--- src/rtl/uart_prog_loader.sv ---
// UART boot loader: receives a framed program image and writes it into IMem.
// Holds the CPU in reset until the whole image has been written.
module uart_prog_loader #(
  parameter int CLK_FREQ = 100000000,
  parameter int BAUD     = 115200,
  parameter int ADDR_W   = 14
) (
  input  logic              clk,
  input  logic              rst,
  input  logic              uart_rx,
  output logic              imem_we,
  output logic [ADDR_W-1:0] imem_addr,
  output logic [31:0]       imem_wdata,
  output logic              cpu_hold,
  output logic              load_done,
  output logic              frame_err
);

  localparam int CPB  = CLK_FREQ / BAUD;
  localparam int HALF = CPB / 2;
  localparam int CW   = $clog2(CPB + 1);
  localparam int IW   = ADDR_W + 1;

  localparam logic [1:0] R_IDLE  = 2'd0;
  localparam logic [1:0] R_START = 2'd1;
  localparam logic [1:0] R_DATA  = 2'd2;
  localparam logic [1:0] R_STOP  = 2'd3;

  localparam logic [2:0] L_SYNC = 3'd0;
  localparam logic [2:0] L_CLO  = 3'd1;
  localparam logic [2:0] L_CHI  = 3'd2;
  localparam logic [2:0] L_DATA = 3'd3;
  localparam logic [2:0] L_DONE = 3'd4;

  localparam logic [7:0] SYNC_B = 8'hA5;

  logic          r_rx_s1;
  logic          r_rx_s2;
  logic          r_rx_d;
  logic [1:0]    r_rx_st;
  logic [CW-1:0] r_cnt;
  logic [2:0]    r_bit;
  logic [7:0]    r_shift;
  logic          r_bv;
  logic          r_serr;

  logic [2:0]        r_ld_st;
  logic [15:0]       r_n;
  logic [IW-1:0]     r_widx;
  logic [1:0]        r_bidx;
  logic [31:0]       r_word;
  logic              r_we;
  logic [ADDR_W-1:0] r_addr;
  logic [31:0]       r_wdata;
  logic              r_hold;
  logic              r_done;
  logic              r_ferr;

  logic [15:0] w_n;
  logic [31:0] w_word;
  logic        w_last;
  logic        w_big;

  assign w_n    = {r_shift, r_n[7:0]};
  assign w_word = {r_shift, r_word[31:8]};
  assign w_last = (32'(r_widx) + 32'd1) == 32'(r_n);
  assign w_big  = 32'(w_n) > (32'd1 << ADDR_W);

  assign imem_we    = r_we;
  assign imem_addr  = r_addr;
  assign imem_wdata = r_wdata;
  assign cpu_hold   = r_hold;
  assign load_done  = r_done;
  assign frame_err  = r_ferr;

  // Two-flop synchronizer plus delayed copy for falling-edge detection
  always_ff @(posedge clk or negedge rst) begin
    if (!rst) begin
      r_rx_s1 <= 1'b1;
      r_rx_s2 <= 1'b1;
      r_rx_d  <= 1'b1;
    end else begin
      r_rx_s1 <= uart_rx;
      r_rx_s2 <= r_rx_s1;
      r_rx_d  <= r_rx_s2;
    end
  end

  // UART 8N1 receiver: mid-bit sampling, one-cycle byte/error pulses
  always_ff @(posedge clk or negedge rst) begin
    if (!rst) begin
      r_rx_st <= R_IDLE;
      r_cnt   <= '0;
      r_bit   <= '0;
      r_shift <= '0;
      r_bv    <= 1'b0;
      r_serr  <= 1'b0;
    end else begin
      r_bv   <= 1'b0;
      r_serr <= 1'b0;
      case (r_rx_st)
        R_IDLE: begin
          if (r_rx_d && !r_rx_s2) begin
            r_rx_st <= R_START;
            r_cnt   <= '0;
          end
        end
        R_START: begin
          if (r_cnt == CW'(HALF - 1)) begin
            r_cnt   <= '0;
            r_bit   <= '0;
            r_rx_st <= r_rx_s2 ? R_IDLE : R_DATA;
          end else begin
            r_cnt <= r_cnt + 1'b1;
          end
        end
        R_DATA: begin
          if (r_cnt == CW'(CPB - 1)) begin
            r_cnt   <= '0;
            r_shift <= {r_rx_s2, r_shift[7:1]};
            r_bit   <= r_bit + 1'b1;
            if (r_bit == 3'd7) r_rx_st <= R_STOP;
          end else begin
            r_cnt <= r_cnt + 1'b1;
          end
        end
        default: begin
          if (r_cnt == CW'(CPB - 1)) begin
            r_cnt   <= '0;
            r_rx_st <= R_IDLE;
            if (r_rx_s2) r_bv <= 1'b1;
            else         r_serr <= 1'b1;
          end else begin
            r_cnt <= r_cnt + 1'b1;
          end
        end
      endcase
    end
  end

  // Frame parser: sync, count, little-endian words, IMem write strobes
  always_ff @(posedge clk or negedge rst) begin
    if (!rst) begin
      r_ld_st <= L_SYNC;
      r_n     <= '0;
      r_widx  <= '0;
      r_bidx  <= '0;
      r_word  <= '0;
      r_we    <= 1'b0;
      r_addr  <= '0;
      r_wdata <= '0;
      r_hold  <= 1'b1;
      r_done  <= 1'b0;
      r_ferr  <= 1'b0;
    end else begin
      r_we   <= 1'b0;
      r_ferr <= 1'b0;
      if (r_ld_st == L_DONE) begin
        r_hold <= 1'b0;
        r_done <= 1'b1;
      end
      if (r_serr) begin
        r_ferr <= 1'b1;
        if (r_ld_st != L_SYNC && r_ld_st != L_DONE) begin
          r_ld_st <= L_SYNC;
          r_bidx  <= '0;
        end
      end else if (r_bv) begin
        case (r_ld_st)
          L_SYNC: begin
            if (r_shift == SYNC_B) r_ld_st <= L_CLO;
          end
          L_CLO: begin
            r_n[7:0] <= r_shift;
            r_ld_st  <= L_CHI;
          end
          L_CHI: begin
            r_n[15:8] <= r_shift;
            if (w_n == 16'd0) begin
              r_ld_st <= L_DONE;
            end else if (w_big) begin
              r_ferr  <= 1'b1;
              r_ld_st <= L_SYNC;
            end else begin
              r_widx  <= '0;
              r_bidx  <= '0;
              r_ld_st <= L_DATA;
            end
          end
          L_DATA: begin
            r_word <= w_word;
            r_bidx <= r_bidx + 1'b1;
            if (r_bidx == 2'd3) begin
              r_we    <= 1'b1;
              r_addr  <= r_widx[ADDR_W-1:0];
              r_wdata <= w_word;
              r_widx  <= r_widx + 1'b1;
              if (w_last) r_ld_st <= L_DONE;
            end
          end
          L_DONE: begin
            if (r_shift == SYNC_B) begin
              r_ld_st <= L_CLO;
              r_hold  <= 1'b1;
              r_done  <= 1'b0;
            end
          end
          default: r_ld_st <= L_SYNC;
        endcase
      end
    end
  end

endmodule

--- config.mk ---
export PLATFORM = ihp-sg13g2
export DESIGN_NAME = uart_prog_loader
export DESIGN_NICKNAME = d
export VERILOG_FILES = /design/src/rtl/uart_prog_loader.sv
export SDC_FILE = /design/constraint.sdc
export NUM_CORES = 1
export LEC_CHECK = 0
export BUFFER_PORTS_ARGS = -buffer_cell sg13g2_buf_2
export CAP_MARGIN = 20
export CORE_MARGIN = 35
export CORE_UTILIZATION = 64
export CTS_CLUSTER_DIAMETER = 30
export DETAILED_ROUTE_END_ITERATION = 6
export PLACE_DENSITY = 0.88
export SYNTH_ARGS = -nofsm -noshare
export SYNTH_HDL_FRONTEND = slang
export SYNTH_SLANG_ARGS = --single-unit
--- constraint.sdc ---
create_clock -name clk -period 3.6 [get_ports clk]
set_clock_uncertainty 0.05 [all_clocks]
set_input_delay 0.18 -clock clk [delete_from_list [all_inputs] [get_ports clk]]
set_output_delay 0.18 -clock clk [all_outputs]
set_load 0.03 [all_outputs]
; Word level (Yosys, flattened, before mapping)
; Index checks and enable logic that the tools add are counted.
[word_totals]
wordCells = 136
in_bits = 3
regBits = 146
[classes]
addsub = 5
n_bitwise = 1
muxes = 58
n_eq_ne = 26
reduce_logical = 24
magnitude_cmp = 1
[op_table]
columns = cell, n
row1 = $mux W15, 3
row2 = $mux W10, 3
row3 = $pmux W15 S2, 1
row4 = $mux W3, 9
row5 = $mux W1, 25
row6 = $mux W2, 12
row7 = $pmux W10 S2, 1
row8 = $add A15 B1 Y16 const B, 1
row9 = $eq A16 B16 Y1, 1
row10 = $gt A16 B15 Y1 const B, 1
row11 = $logic_not A16 Y1, 1
row12 = $add A15 B1 Y15 const B, 1
row13 = $ne A3 B3 Y1 const B, 5
row14 = $reduce_and A5 Y1, 3
row15 = $ne A2 B2 Y1 const B, 7
row16 = $pmux W3 S4, 1
row17 = $reduce_and A3 Y1, 4
row18 = $add A10 B1 Y10 const B, 1
row19 = $eq A10 B10 Y1 const B, 1
row20 = $eq A10 B9 Y1 const B, 1
row21 = $reduce_bool A3 Y1, 3
row22 = $eq A8 B8 Y1 const B, 1
row23 = $eq A3 B2 Y1 const B, 2
row24 = $eq A3 B3 Y1 const B, 2
row25 = 21 further kinds, 25

; Depth between registers and ports, before layout
; Gate-level depths: netlist of run 1.
[depth]
ltp_word = 7
depth_mapped = 11
depth_no_buf = 8

; Least setup slack after synthesis of run 1
; OpenSTA, ideal clock, no wires.
[synth_path]
path_type = reg-to-reg
start = register r_widx[3]
end = register r_ld_st[2]
path_stages_with_launch = 10
period_less_slack_ns = 1.399
arrival_ns = 1.232
setup_slack_ns = 2.201
setup_time_ns = 0.117
path_cell_list = dfrbpq_1 buf_8 and4_1 buf_8 nand2_2 or3_2 a21oi_1 nand4_1 o21ai_1 a21o_1
[synth_between]
elab_chain_len = 4
[synth_rtl]
columns = item, line
row1 = start: declaration, 49  ; logic [IW-1:0] r_widx;
row2 = start signal: assignment, 197  ; r_widx <= r_widx + 1'b1;
row3 = $add A15 B1 Y16, 66  ; assign w_last = (32'(r_widx) + 32'd1) == 32'(r_n);
row4 = $eq A16 B16 Y1, 66
row5 = $ne A3 B3 Y1 (no line), -
row6 = $reduce_and A5 Y1 (no line), -
row7 = end signal: assignment, 144  ; r_ld_st <= L_SYNC;
row8 = end signal: assignment, 165  ; r_ld_st <= L_SYNC;
row9 = end signal: assignment, 171  ; if (r_shift == SYNC_B) r_ld_st <= L_CLO;
row10 = end: declaration, 47  ; logic [2:0] r_ld_st;
; No other way between the ends.
; A chain may end at the register's enable or synchronous reset.

; Final worst setup path of run 1
[layout_path]
start = register r_ld_st[0]
end = register r_addr[12], in the netlist imem_addr[12]
[layout_between]
elab_chain_len = 2
[layout_rtl]
columns = item, line
row1 = $eq A3 B2 Y1, 169  ; case (r_ld_st)
row2 = $reduce_and A4 Y1 (no line), -
row3 = end signal: assignment, 195  ; r_addr <= r_widx[ADDR_W-1:0];
row4 = end: declaration, 53  ; logic [ADDR_W-1:0] r_addr;
; No other way between the ends.

==> impl_metrics.toml, run 1 <==
[status]
status = "finished with violations"
violations = "max-fanout violations"

[setup_path]
crit_fanout = 8
max_stage_delay_ps = 330
startpoint = "r_ld_st[0]"
cp_common_cell = "buf_1"
crit_required_ps = 3850
cp-start-kind = "flip-flop"
r2r-start = "r_ld_st[0]"
crit_path_cell_trace = "inv_2 > nor4_2 > nand2_1 > or2_1 > buf_1 > buf_1 > buf_1 > buf_1 > buf_1 > mux2_1"
critPathArrivalTime_ps = 2680
path_class = "flip-flop to flip-flop"
worst_setup_path_end_kind = "flip-flop"
crit_path_top_delay_cell = "nand2_1"

[sta]
drv_fanout = 1
setup_tns_ps = 0
min_period_ps = 2430
max_clock_freq_ghz = 0.411
whs_ps = 148
slew_headroom = 0.792
period_share = 0.675
rsz0062_at_grt = "false"
worst_pin_slew_ps = 522
drv_slew = 0
fin_ws_ps = 1170
finalSetupViolCount = 0
report.final.hold_viol_count = 0

[clocking]
cts_tree = "built"
clk_pin_slew_ps = 40
cts_resized = 0
cts_num_sinks = 138
cts_root_buf = "buf_4"
cts_htree_levels = 5
cts_buffers = 49
clk_latency_ps = 430
cts_buffer_depth = 3

[route]
wl_per_cell_um = 30.3
drc = 0
vias = 4791
ant_nets = 0
drt_iter0_markers = 446
wl_mm = 21.0
vias_per_cell = 6.92
drt_pass1_iterations = 5

[power]
swShare = 0.159
power_mw = 3.35
ir_worst_vdd_mv = 2.00
combPwrFrac = 0.033
internal_power_mw = 2.82
leakage_nw = 408
p_seq_frac = 0.639
powerDensity_nw_per_um2 = 257
clkPwrFrac = 0.328
netSwitchingPower_mw = 0.532

[placed_design]
hpwlAfterDp_mm = 14.9
port_buffers = 52
dp_slack_ps = 1250
dp.cells = 631
gp_congestion = 0.514

[floorplanning]
die_area_um2 = 42600
die_h_um = 206
initial_core_util = 0.662
core_um2 = 18000
taps = 0
die_x_um = 206
std_cell_rows = 35
io_pins = 53

[synthesis]
syn_area_um2 = 11900
synth.ff_latch_count = 138
ys_warn_count = 1
synth_nets = 581
syn_area_per_cell_um2 = 20.6
postSynthCellCount = 578
ys_types = 38
ys_seq_area_frac = 0.568

[global_route]
metal2_usage = 0.171
use_metal4 = 0.00401
grt_antenna_before_repair = 0
grt-busiest-layer = "Metal2"
grt_pass1_wl_mm = 33.4
metal3_usage = 0.0995
overflow = 0
grt.total_usage = 0.0666
grt_max_degree = 17
grt_pass1_vias = 4844

[final_layout]
antenna_cells = 0
layoutNonFillerInstCount = 692
final_layout_size_suffix_gt1_frac = 0.162
areaGrowthSynthToFinish_pct = 9.64
mostFrequentLayoutCells = "dfrbpq_1, mux2_1, o21ai_1"
mostFrequentLayoutCell = "dfrbpq_1"
final_net_count = 687

[hold_path]
hp-start = "r_rx_s1"
hold_class = "flip-flop to flip-flop"

[run]
cap_violations = 0
==> synth_stat cells (all sizes together) <==
cell      n  area (um2)
nor2b     3        27.2
nand3b    3        38.1
xor2     11         160
xnor2    11         160
nand3    13         118
nand4    14         152
a21oi    20         187
and4      1        14.5
and3      8         102
o21ai    54         490
a21o      5        63.5
a22oi     4        43.4
or4       4        59.9
dfrbpq  138        6760
nor2     31         225
or2       9        81.6
nand2b    9        81.6
a221oi    3        43.5
nor3     14         127
inv      24         145
buf      48         624
mux2     90        1630
or3       2        27.2
nand2    40         294
nor4     11         163
and2      8        72.6
==> state kept, by name (all words and copies together) (netlist names), 2 cells and up <==
signal / flops
imem_wdata: 32
r_word: 24
r_n: 16
r_widx: 15
imem_addr: 14
r_cnt: 10
r_shift: 8
r_bit: 3
r_ld_st: 3
r_bidx: 2
r_rx_st: 2
==> per-stage QoR <==
step	area, um2	util
after global routing	13000	0.726
after floorplan	11900	-
final	13000	0.726
after global placement	12100	0.673
after detailed placement	12100	0.673
after CTS	13000	0.726
==> worst max-delay path: cells and delay by family, from the launching register on <==
| kind | cells | cell delay [ps] |
|---|---|---|
| buffers and inverters | 6 | 980 |
| flip-flops | 1 | 250 |
| multiplexers | 1 | 160 |
| AND/OR/NAND/NOR | 3 | 860 |
==> per-layer routing <==
metal,wire length (um),up-vias,part of all wire
Metal1,-,2331,-
Metal2,11000,2237,0.52
Metal3,8840,205,0.42
Metal4,1100,18,0.053
Metal5,47,-,0.0022
==> cells by family after synthesis <==
kind of cell           Yosys count  share of synthesized area
AND/OR/NAND/NOR                170                      0.133
flip-flops                     138                      0.568
multiplexers                    90                      0.137
AO/OA/AOI/OAI                   86                     0.0695
buffers and inverters           72                     0.0647
XOR/XNOR                        22                     0.0268
==> path summary, 6_finish.rpt <==
| path | endpoint | slack [ps] | cells past startpoint |
|---|---|---|---|
| max | imem_addr[12] | 1170 | 10 |
| min | r_rx_s2 | 150 | 0 |
| max reg2reg | imem_addr[12] | 1170 | 10 |
| min reg2reg | r_rx_s2 | 150 | 0 |
| max in group asynchronous | imem_wdata[10] | 2170 | 6 |
| min in group asynchronous | imem_addr[11] | 290 | 2 |
==> cell type report <==
| class | count | area (um2) |
|---|---|---|
| timing repair buffer | 103 | 860 |
| fill | 693 | 4930 |
| clock buffer | 49 | 856 |
| clock inverter | 10 | 54.4 |
| sequential | 138 | 6760 |
| multi-input combinational | 368 | 4370 |
| inverter | 24 | 145 |
==> power by group through the flow <==
stage / registers, mW / logic [mW] / clock network, mW
finish: 2.14 / 0.111 / 1.10
floorplan: 2.15 / 0.0969 / 0
global route: 2.14 / 0.123 / 1.18
CTS: 2.14 / 0.110 / 1.11
detailed placement: 2.16 / 0.109 / 0
global placement: 2.16 / 0.104 / 0
==> repair_timing <==
| item | 4_1_cts | 5_1_grt |
|---|---|---|
| setup buffers | 0 | 0 |
| hold buffers | 2 | 0 |
| endpoints found under the hold margin | 4 | 0 |
(Power assumes the default switching activity.)
==> run 2, diff against run 1 <==
--- a/config.mk
+++ b/config.mk
@@ -5,13 +5,14 @@
 export SDC_FILE = /design/constraint.sdc
 export NUM_CORES = 1
 export LEC_CHECK = 0
+export ABC_AREA = 1
 export BUFFER_PORTS_ARGS = -buffer_cell sg13g2_buf_2
 export CAP_MARGIN = 20
 export CORE_MARGIN = 35
-export CORE_UTILIZATION = 64
+export CORE_UTILIZATION = 59
 export CTS_CLUSTER_DIAMETER = 30
 export DETAILED_ROUTE_END_ITERATION = 6
-export PLACE_DENSITY = 0.88
+export PLACE_DENSITY = 0.82
 export SYNTH_ARGS = -nofsm -noshare
 export SYNTH_HDL_FRONTEND = slang
 export SYNTH_SLANG_ARGS = --single-unit
==> constraint.sdc (replaced) <==
create_clock -name clk -period 2.25 [get_ports clk]
set_clock_uncertainty 0.05 [all_clocks]
set_input_delay 0.1125 -clock clk [delete_from_list [all_inputs] [get_ports clk]]
set_output_delay 0.1125 -clock clk [all_outputs]
set_load 0.03 [all_outputs]
==> impl_metrics.toml, run 2 <==
[status]
status = "finished with violations"
violations = "max-fanout violations"

[floorplanning]
die_area_um2 = 43100
taps = 0
die_x_um = 208
core_um2 = 18200
initial_core_util = 0.614
io_pins = 53
std_cell_rows = 35
die_h_um = 208

[synthesis]
ys.flop_type = "dfrbpq_1"
synth.top_cell.area_share = 0.606
yosysMostFrequentCell = "dfrbpq_1"
synth_nets = 674
ys_seq_area_frac = 0.606
ys_warn_count = 1
postSynthCellCount = 671
synth.ff_latch_count = 138
syn_area_per_cell_um2 = 16.6
yosys.area.top_type = "dfrbpq_1"
yosys-top-cells-count = "dfrbpq_1, nand2_1, nor2_1, inv_1, o21ai_1"
syn_area_um2 = 11200
synth_area_leaders = "dfrbpq_1, nand2_1, o21ai_1"
ys_types = 24

[global_route]
overflow = 0
grt_pass1_wl_mm = 31.7
grt_max_degree = 17
grt_antenna_before_repair = 0
grt.total_usage = 0.0626
grt_pass1_vias = 4908

[setup_path]
crit_path_cell_trace = "nand2_2 > nor3_2 > nand3_1 > nor3_2 > nand3_1 > buf_4 > nor3_2 > nand4_1 > nand2_1 > nand2b_2 > nand2_2 > nand3_1 > nand2_2 > nand2_2 > nand2_1 > nand2_1"
crit_cells = 16
crit_required_ps = 2510
crit_fanout = 8
crit_path_top_delay_cell = "dfrbpq_1"
cp_common_cell = "nand2_2"
r2r_cells = 16
path_class = "flip-flop to flip-flop"
worst_setup_path_end_kind = "flip-flop"
cp-start-kind = "flip-flop"
max_stage_delay_ps = 290
critPathArrivalTime_ps = 2330
critPathBufInv = 1
path_delay_family = "simple AND/OR/NAND/NOR gates"

[final_layout]
mostFrequentLayoutCell = "dfrbpq_1"
n_fill_cell = 834
areaGrowthSynthToFinish_pct = 14.2
mostFrequentLayoutCells = "dfrbpq_1, nand2_1, inv_1"
final_layout_size_suffix_gt1_frac = 0.142
final_net_count = 810
antenna_cells = 0
largest_reg_flops = 32

[route]
wl_per_cell_um = 24.6
wl_mm = 20.0
wl_metal3_mm = 8.23
dr_wl_metal4_um = 688
drc = 0
vias = 5012
wl_metal2_mm = 11.1
drt_pass1_iterations = 4
drt_iter0_markers = 239
vias_per_cell = 6.15
ant_nets = 0

[clocking]
cts_tree = "built"
cts_buffers = 49
clk_latency_ps = 430
cts_htree_levels = 5
clk_pin_slew_ps = 40
cts_buffer_depth = 3
cts_root_buf = "buf_4"
cts_num_sinks = 138

[sta]
max_clock_freq_ghz = 0.483
fin_ws_ps = 181
drv_fanout = 1
drv_slew = 0
slew_headroom = 0.858
report.final.hold_viol_count = 0
worst_pin_slew_ps = 355
period_share = 0.920
whs_ps = 104
min_period_ps = 2070
finalSetupViolCount = 0

[placed_design]
port_buffers = 52
gp_congestion = 0.505
hpwlAfterDp_mm = 15.0
dp_slack_ps = 175

[power]
internal_power_mw = 4.52
swShare = 0.163
p_seq_frac = 0.631
leakage_nw = 410
power_mw = 5.40
netSwitchingPower_mw = 0.880
clkPwrFrac = 0.327
ir_worst_vdd_mv = 5.67
combPwrFrac = 0.042
powerDensity_nw_per_um2 = 424

[hold_path]
hold_class = "primary input to flip-flop"
hold_depth = 3

[run]
cap_violations = 0
==> run 2: cell count changes in the layout (fill, tap and decap cells not counted), sizes merged, moves of 13 or more <==
cell | previous run | this run
inv | 34 | 92
a21oi | 20 | 60
o21ai | 54 | 67
nand2 | 40 | 127
mux2 | 90 | 4
nor2 | 31 | 85
==> run 2: kinds of logic after synthesis <==
family,share of synthesized area
muxes,0.00651
and+or+nand+nor,0.199
DFF,0.606
buffers and inverters,0.0625
AOI/OAI and AO/OA,0.108
xor gates and xnor gates,0.0182
==> run 2: path summary, 6_finish.rpt <==
path / from / endpoint / slack, ps
setup / recovery: r_widx[0] / r_ld_st[1] / 180
hold / removal: uart_rx / r_rx_s1 / 100
max in group asynchronous: rst / r_n[0] / 1160
setup reg to reg: r_widx[0] / r_ld_st[1] / 180
hold reg to reg: r_rx_s1 / r_rx_s2 / 150
min in group asynchronous: rst / r_cnt[7] / 250
==> run 2: worst reg2reg max path, stage by stage (launching register included) <==
cell and delay [ps]:
dfrbpq_1 290, nand2_2 100, nor3_2 110, nand3_1 200, nor3_2 130, nand3_1 110
buf_4 110, nor3_2 90, nand4_1 210, nand2_1 130, nand2b_2 70, nand2_2 40
nand3_1 100, nand2_2 70, nand2_2 60, nand2_1 40, nand2_1 40
==> run 2: layout make-up <==
| cell class | count | area [um2] | area share |
|---|---|---|---|
| repair buffers | 109 | 922 | 0.0724 |
| flip-flops and latches | 138 | 6760 | 0.531 |
| clock inverters | 10 | 54.4 | 0.00427 |
| inverters | 82 | 446 | 0.0350 |
| multi-input cells | 427 | 3700 | 0.290 |
| clock buffers | 49 | 856 | 0.0672 |
==> run 2: through the flow <==
step	setup TNS [ps]	instances	utilization	area (um2)
after floorplan	0	671	-	11200
after global placement	0	752	0.648	11800
after detailed placement	0	752	0.648	11800
after CTS	0	813	0.700	12700
after global routing	-6.97	815	0.701	12700
final	0	815	0.701	12700
==> run 2: metal layers <==
layer / global-route usage / share of wire
Metal5: 0 / 0.0011
Metal4: 0 / 0.034
Metal3: 0.0924 / 0.41
Metal2: 0.166 / 0.55
==> run 2: what timing repair did <==
action                     in CTS  in global routing
gates resized for setup         0                  0
hold buffers                    2                  0
hold endpoints to repair        4                  0
setup buffers                   0                  2
setup endpoints to repair       0                  3
==> run 2: power groups by stage <==
stage,logic [mW],registers (mW),clock network (mW)
global placement,0.207,3.45,0
detailed placement,0.221,3.45,0
CTS,0.224,3.41,1.77
global route,0.256,3.41,1.89
floorplan,0.138,3.44,0
finish,0.226,3.41,1.77
==> run 3, diff against run 2 <==
--- a/config.mk
+++ b/config.mk
@@ -13,6 +13,7 @@
 export CTS_CLUSTER_DIAMETER = 30
 export DETAILED_ROUTE_END_ITERATION = 6
 export PLACE_DENSITY = 0.82
+export SLEW_MARGIN = 15
 export SYNTH_ARGS = -nofsm -noshare
 export SYNTH_HDL_FRONTEND = slang
 export SYNTH_SLANG_ARGS = --single-unit
==> constraint.sdc (replaced) <==
create_clock -name clk -period 2.25 [get_ports clk]
set_clock_uncertainty 0.05 [all_clocks]
set_input_delay 0.225 -clock clk [delete_from_list [all_inputs] [get_ports clk]]
set_output_delay 0.225 -clock clk [all_outputs]
set_load 0.03 [all_outputs]
==> impl_metrics.toml, run 3 (synthesized netlist as in run 2, its figures left out) <==
[placed_design]
port_buffers = 52
gp_congestion = 0.507
hpwlAfterDp_mm = 15.0
placed_area_um2 = 11800

[floorplanning]
io_pins = 53
die_area_um2 = 43100
core_um2 = 18200
die_h_um = 208
initial_core_util = 0.614
taps = 0
die_x_um = 208
std_cell_rows = 35

[sta]
max_clock_freq_ghz = 0.476
drv_fanout = 1
min_period_ps = 2100
period_share = 0.934
setup_tns_ps = 0
report.final.hold_viol_count = 0
finalSetupViolCount = 0
worst_pin_slew_ps = 470
drv_slew = 0
slew_headroom = 0.812
rsz0062_at_grt = "false"

[clocking]
cts_resized = 0
cts_num_sinks = 138
cts_htree_levels = 5
clk_latency_ps = 420
cts_tree = "built"
cts_root_buf = "buf_4"
cts_buffer_depth = 3
cts_buffers = 49
clk_pin_slew_ps = 40

[final_layout]
final_net_count = 808
antenna_cells = 0
largest_reg_flops = 32
areaGrowthSynthToFinish_pct = 14.1
mostFrequentLayoutCell = "dfrbpq_1"
final_layout_size_suffix_gt1_frac = 0.143
finalInstanceArea_um2 = 12700
n_fill_cell = 809
mostFrequentLayoutCells = "dfrbpq_1, nand2_1, inv_1"

[setup_path]
path_class = "flip-flop to flip-flop"
crit_fanout = 8
worst_setup_path_end_kind = "flip-flop"
crit_path_cell_trace = "nand2_2 > nor3_2 > nand3_1 > nor3_2 > nand3_1 > buf_4 > nor3_2 > nand4_1 > nand2_1 > nand2_1 > nor2_2 > nand3_1 > nand2_2 > nand2_2 > nand2_1 > nand2_1"
critPathArrivalTime_ps = 2360
max_stage_delay_ps = 280
cp-start-kind = "flip-flop"
crit_path_top_delay_cell = "dfrbpq_1"
cp_common_cell = "nand2_1"
crit_required_ps = 2510

[power]
combPwrFrac = 0.041
swShare = 0.161
leakage_nw = 418
clkPwrFrac = 0.326
ir_worst_vdd_mv = 5.66
internal_power_mw = 4.52
p_seq_frac = 0.632
power_mw = 5.39
netSwitchingPower_mw = 0.867
powerDensity_nw_per_um2 = 424

[route]
drc = 0
wl_per_cell_um = 24.5
wl_mm = 19.9
drt_iter0_markers = 254
drt_pass1_iterations = 5
vias = 4995
vias_per_cell = 6.14
ant_nets = 0

[global_route]
grt_pass1_vias = 5005
grt.total_usage = 0.0628
grt_antenna_before_repair = 0
grt_max_degree = 17
overflow = 0
grt_pass1_wl_mm = 32.0

[status]
status = "finished with violations"
violations = "max-fanout violations"

[run]
cap_violations = 0

[hold_path]
hold_class = "flip-flop to flip-flop"
==> run 3: cell types whose count changed in the layout (fill, tap and decap cells not counted) <==
cell / delta
buf_1: -2
==> run 3: worst paths after layout <==
| kind | start | endpoint | cells after the start | slack [ps] |
|---|---|---|---|---|
| worst max-delay path | r_widx[0] | r_ld_st[0] | 16 | 150 |
| worst min-delay path | r_rx_s1 | r_rx_s2 | 0 | 140 |
| worst max register to register | r_widx[0] | r_ld_st[0] | 16 | 150 |
| worst min register to register | r_rx_s1 | r_rx_s2 | 0 | 140 |
| max in group asynchronous | rst | cpu_hold | 5 | 1090 |
| min in group asynchronous | rst | r_bit[0] | 2 | 360 |
==> run 3: metrics by stage <==
| stage | hold slack, ps | setup slack [ps] | std cells | util |
|---|---|---|---|---|
| after floorplan | 134 | 555 | 671 | - |
| after global placement | 135 | 402 | 751 | 0.648 |
| after detailed placement | 134 | 152 | 751 | 0.648 |
| after CTS | 141 | 150 | 812 | 0.700 |
| after global routing | 146 | 10.9 | 813 | 0.701 |
| final | 140 | 148 | 813 | 0.701 |
==> run 3: area by class of cell <==
cell class | instances | area (um2) | share of cell area
Inverter | 82 | 446 | 0.0351
Clock buffer | 49 | 856 | 0.0673
Timing Repair Buffer | 107 | 907 | 0.0713
Clock inverter | 10 | 54.4 | 0.00428
Multi-Input combinational cell | 427 | 3700 | 0.291
Sequential cell | 138 | 6760 | 0.531
==> run 3: power by group through the flow <==
stage               combinational [mW]  clock (mW)  sequential [mW]
floorplan                        0.138           0             3.44
finish                           0.222        1.76             3.41
CTS                              0.222        1.78             3.41
detailed placement               0.218           0             3.45
global route                     0.258        1.90             3.41
global placement                 0.206           0             3.45
==> run 3: worst max-delay path, delay by kind of cell (launching register included) <==
kind	cells	cell delay (ps)
buffers and inverters	1	110
DFF	1	280
and+or+nand+nor	15	1550
==> run 3: per-layer routing <==
| layer | global-route usage | wire length (um) | vias to the layer above |
|---|---|---|---|
| Metal1 | - | - | 2555 |
| Metal2 | 0.161 | 10700 | 2286 |
| Metal3 | 0.0951 | 8360 | 152 |
| Metal4 | 0.00224 | 812 | 2 |
| Metal5 | 0 | 25 | - |
==> run 3: what timing repair did <==
action / CTS / global route
hold buffers: 2 / 0
setup buffers: 0 / 1
hold endpoints to repair: 4 / 0
endpoints found under the setup margin: 0 / 3
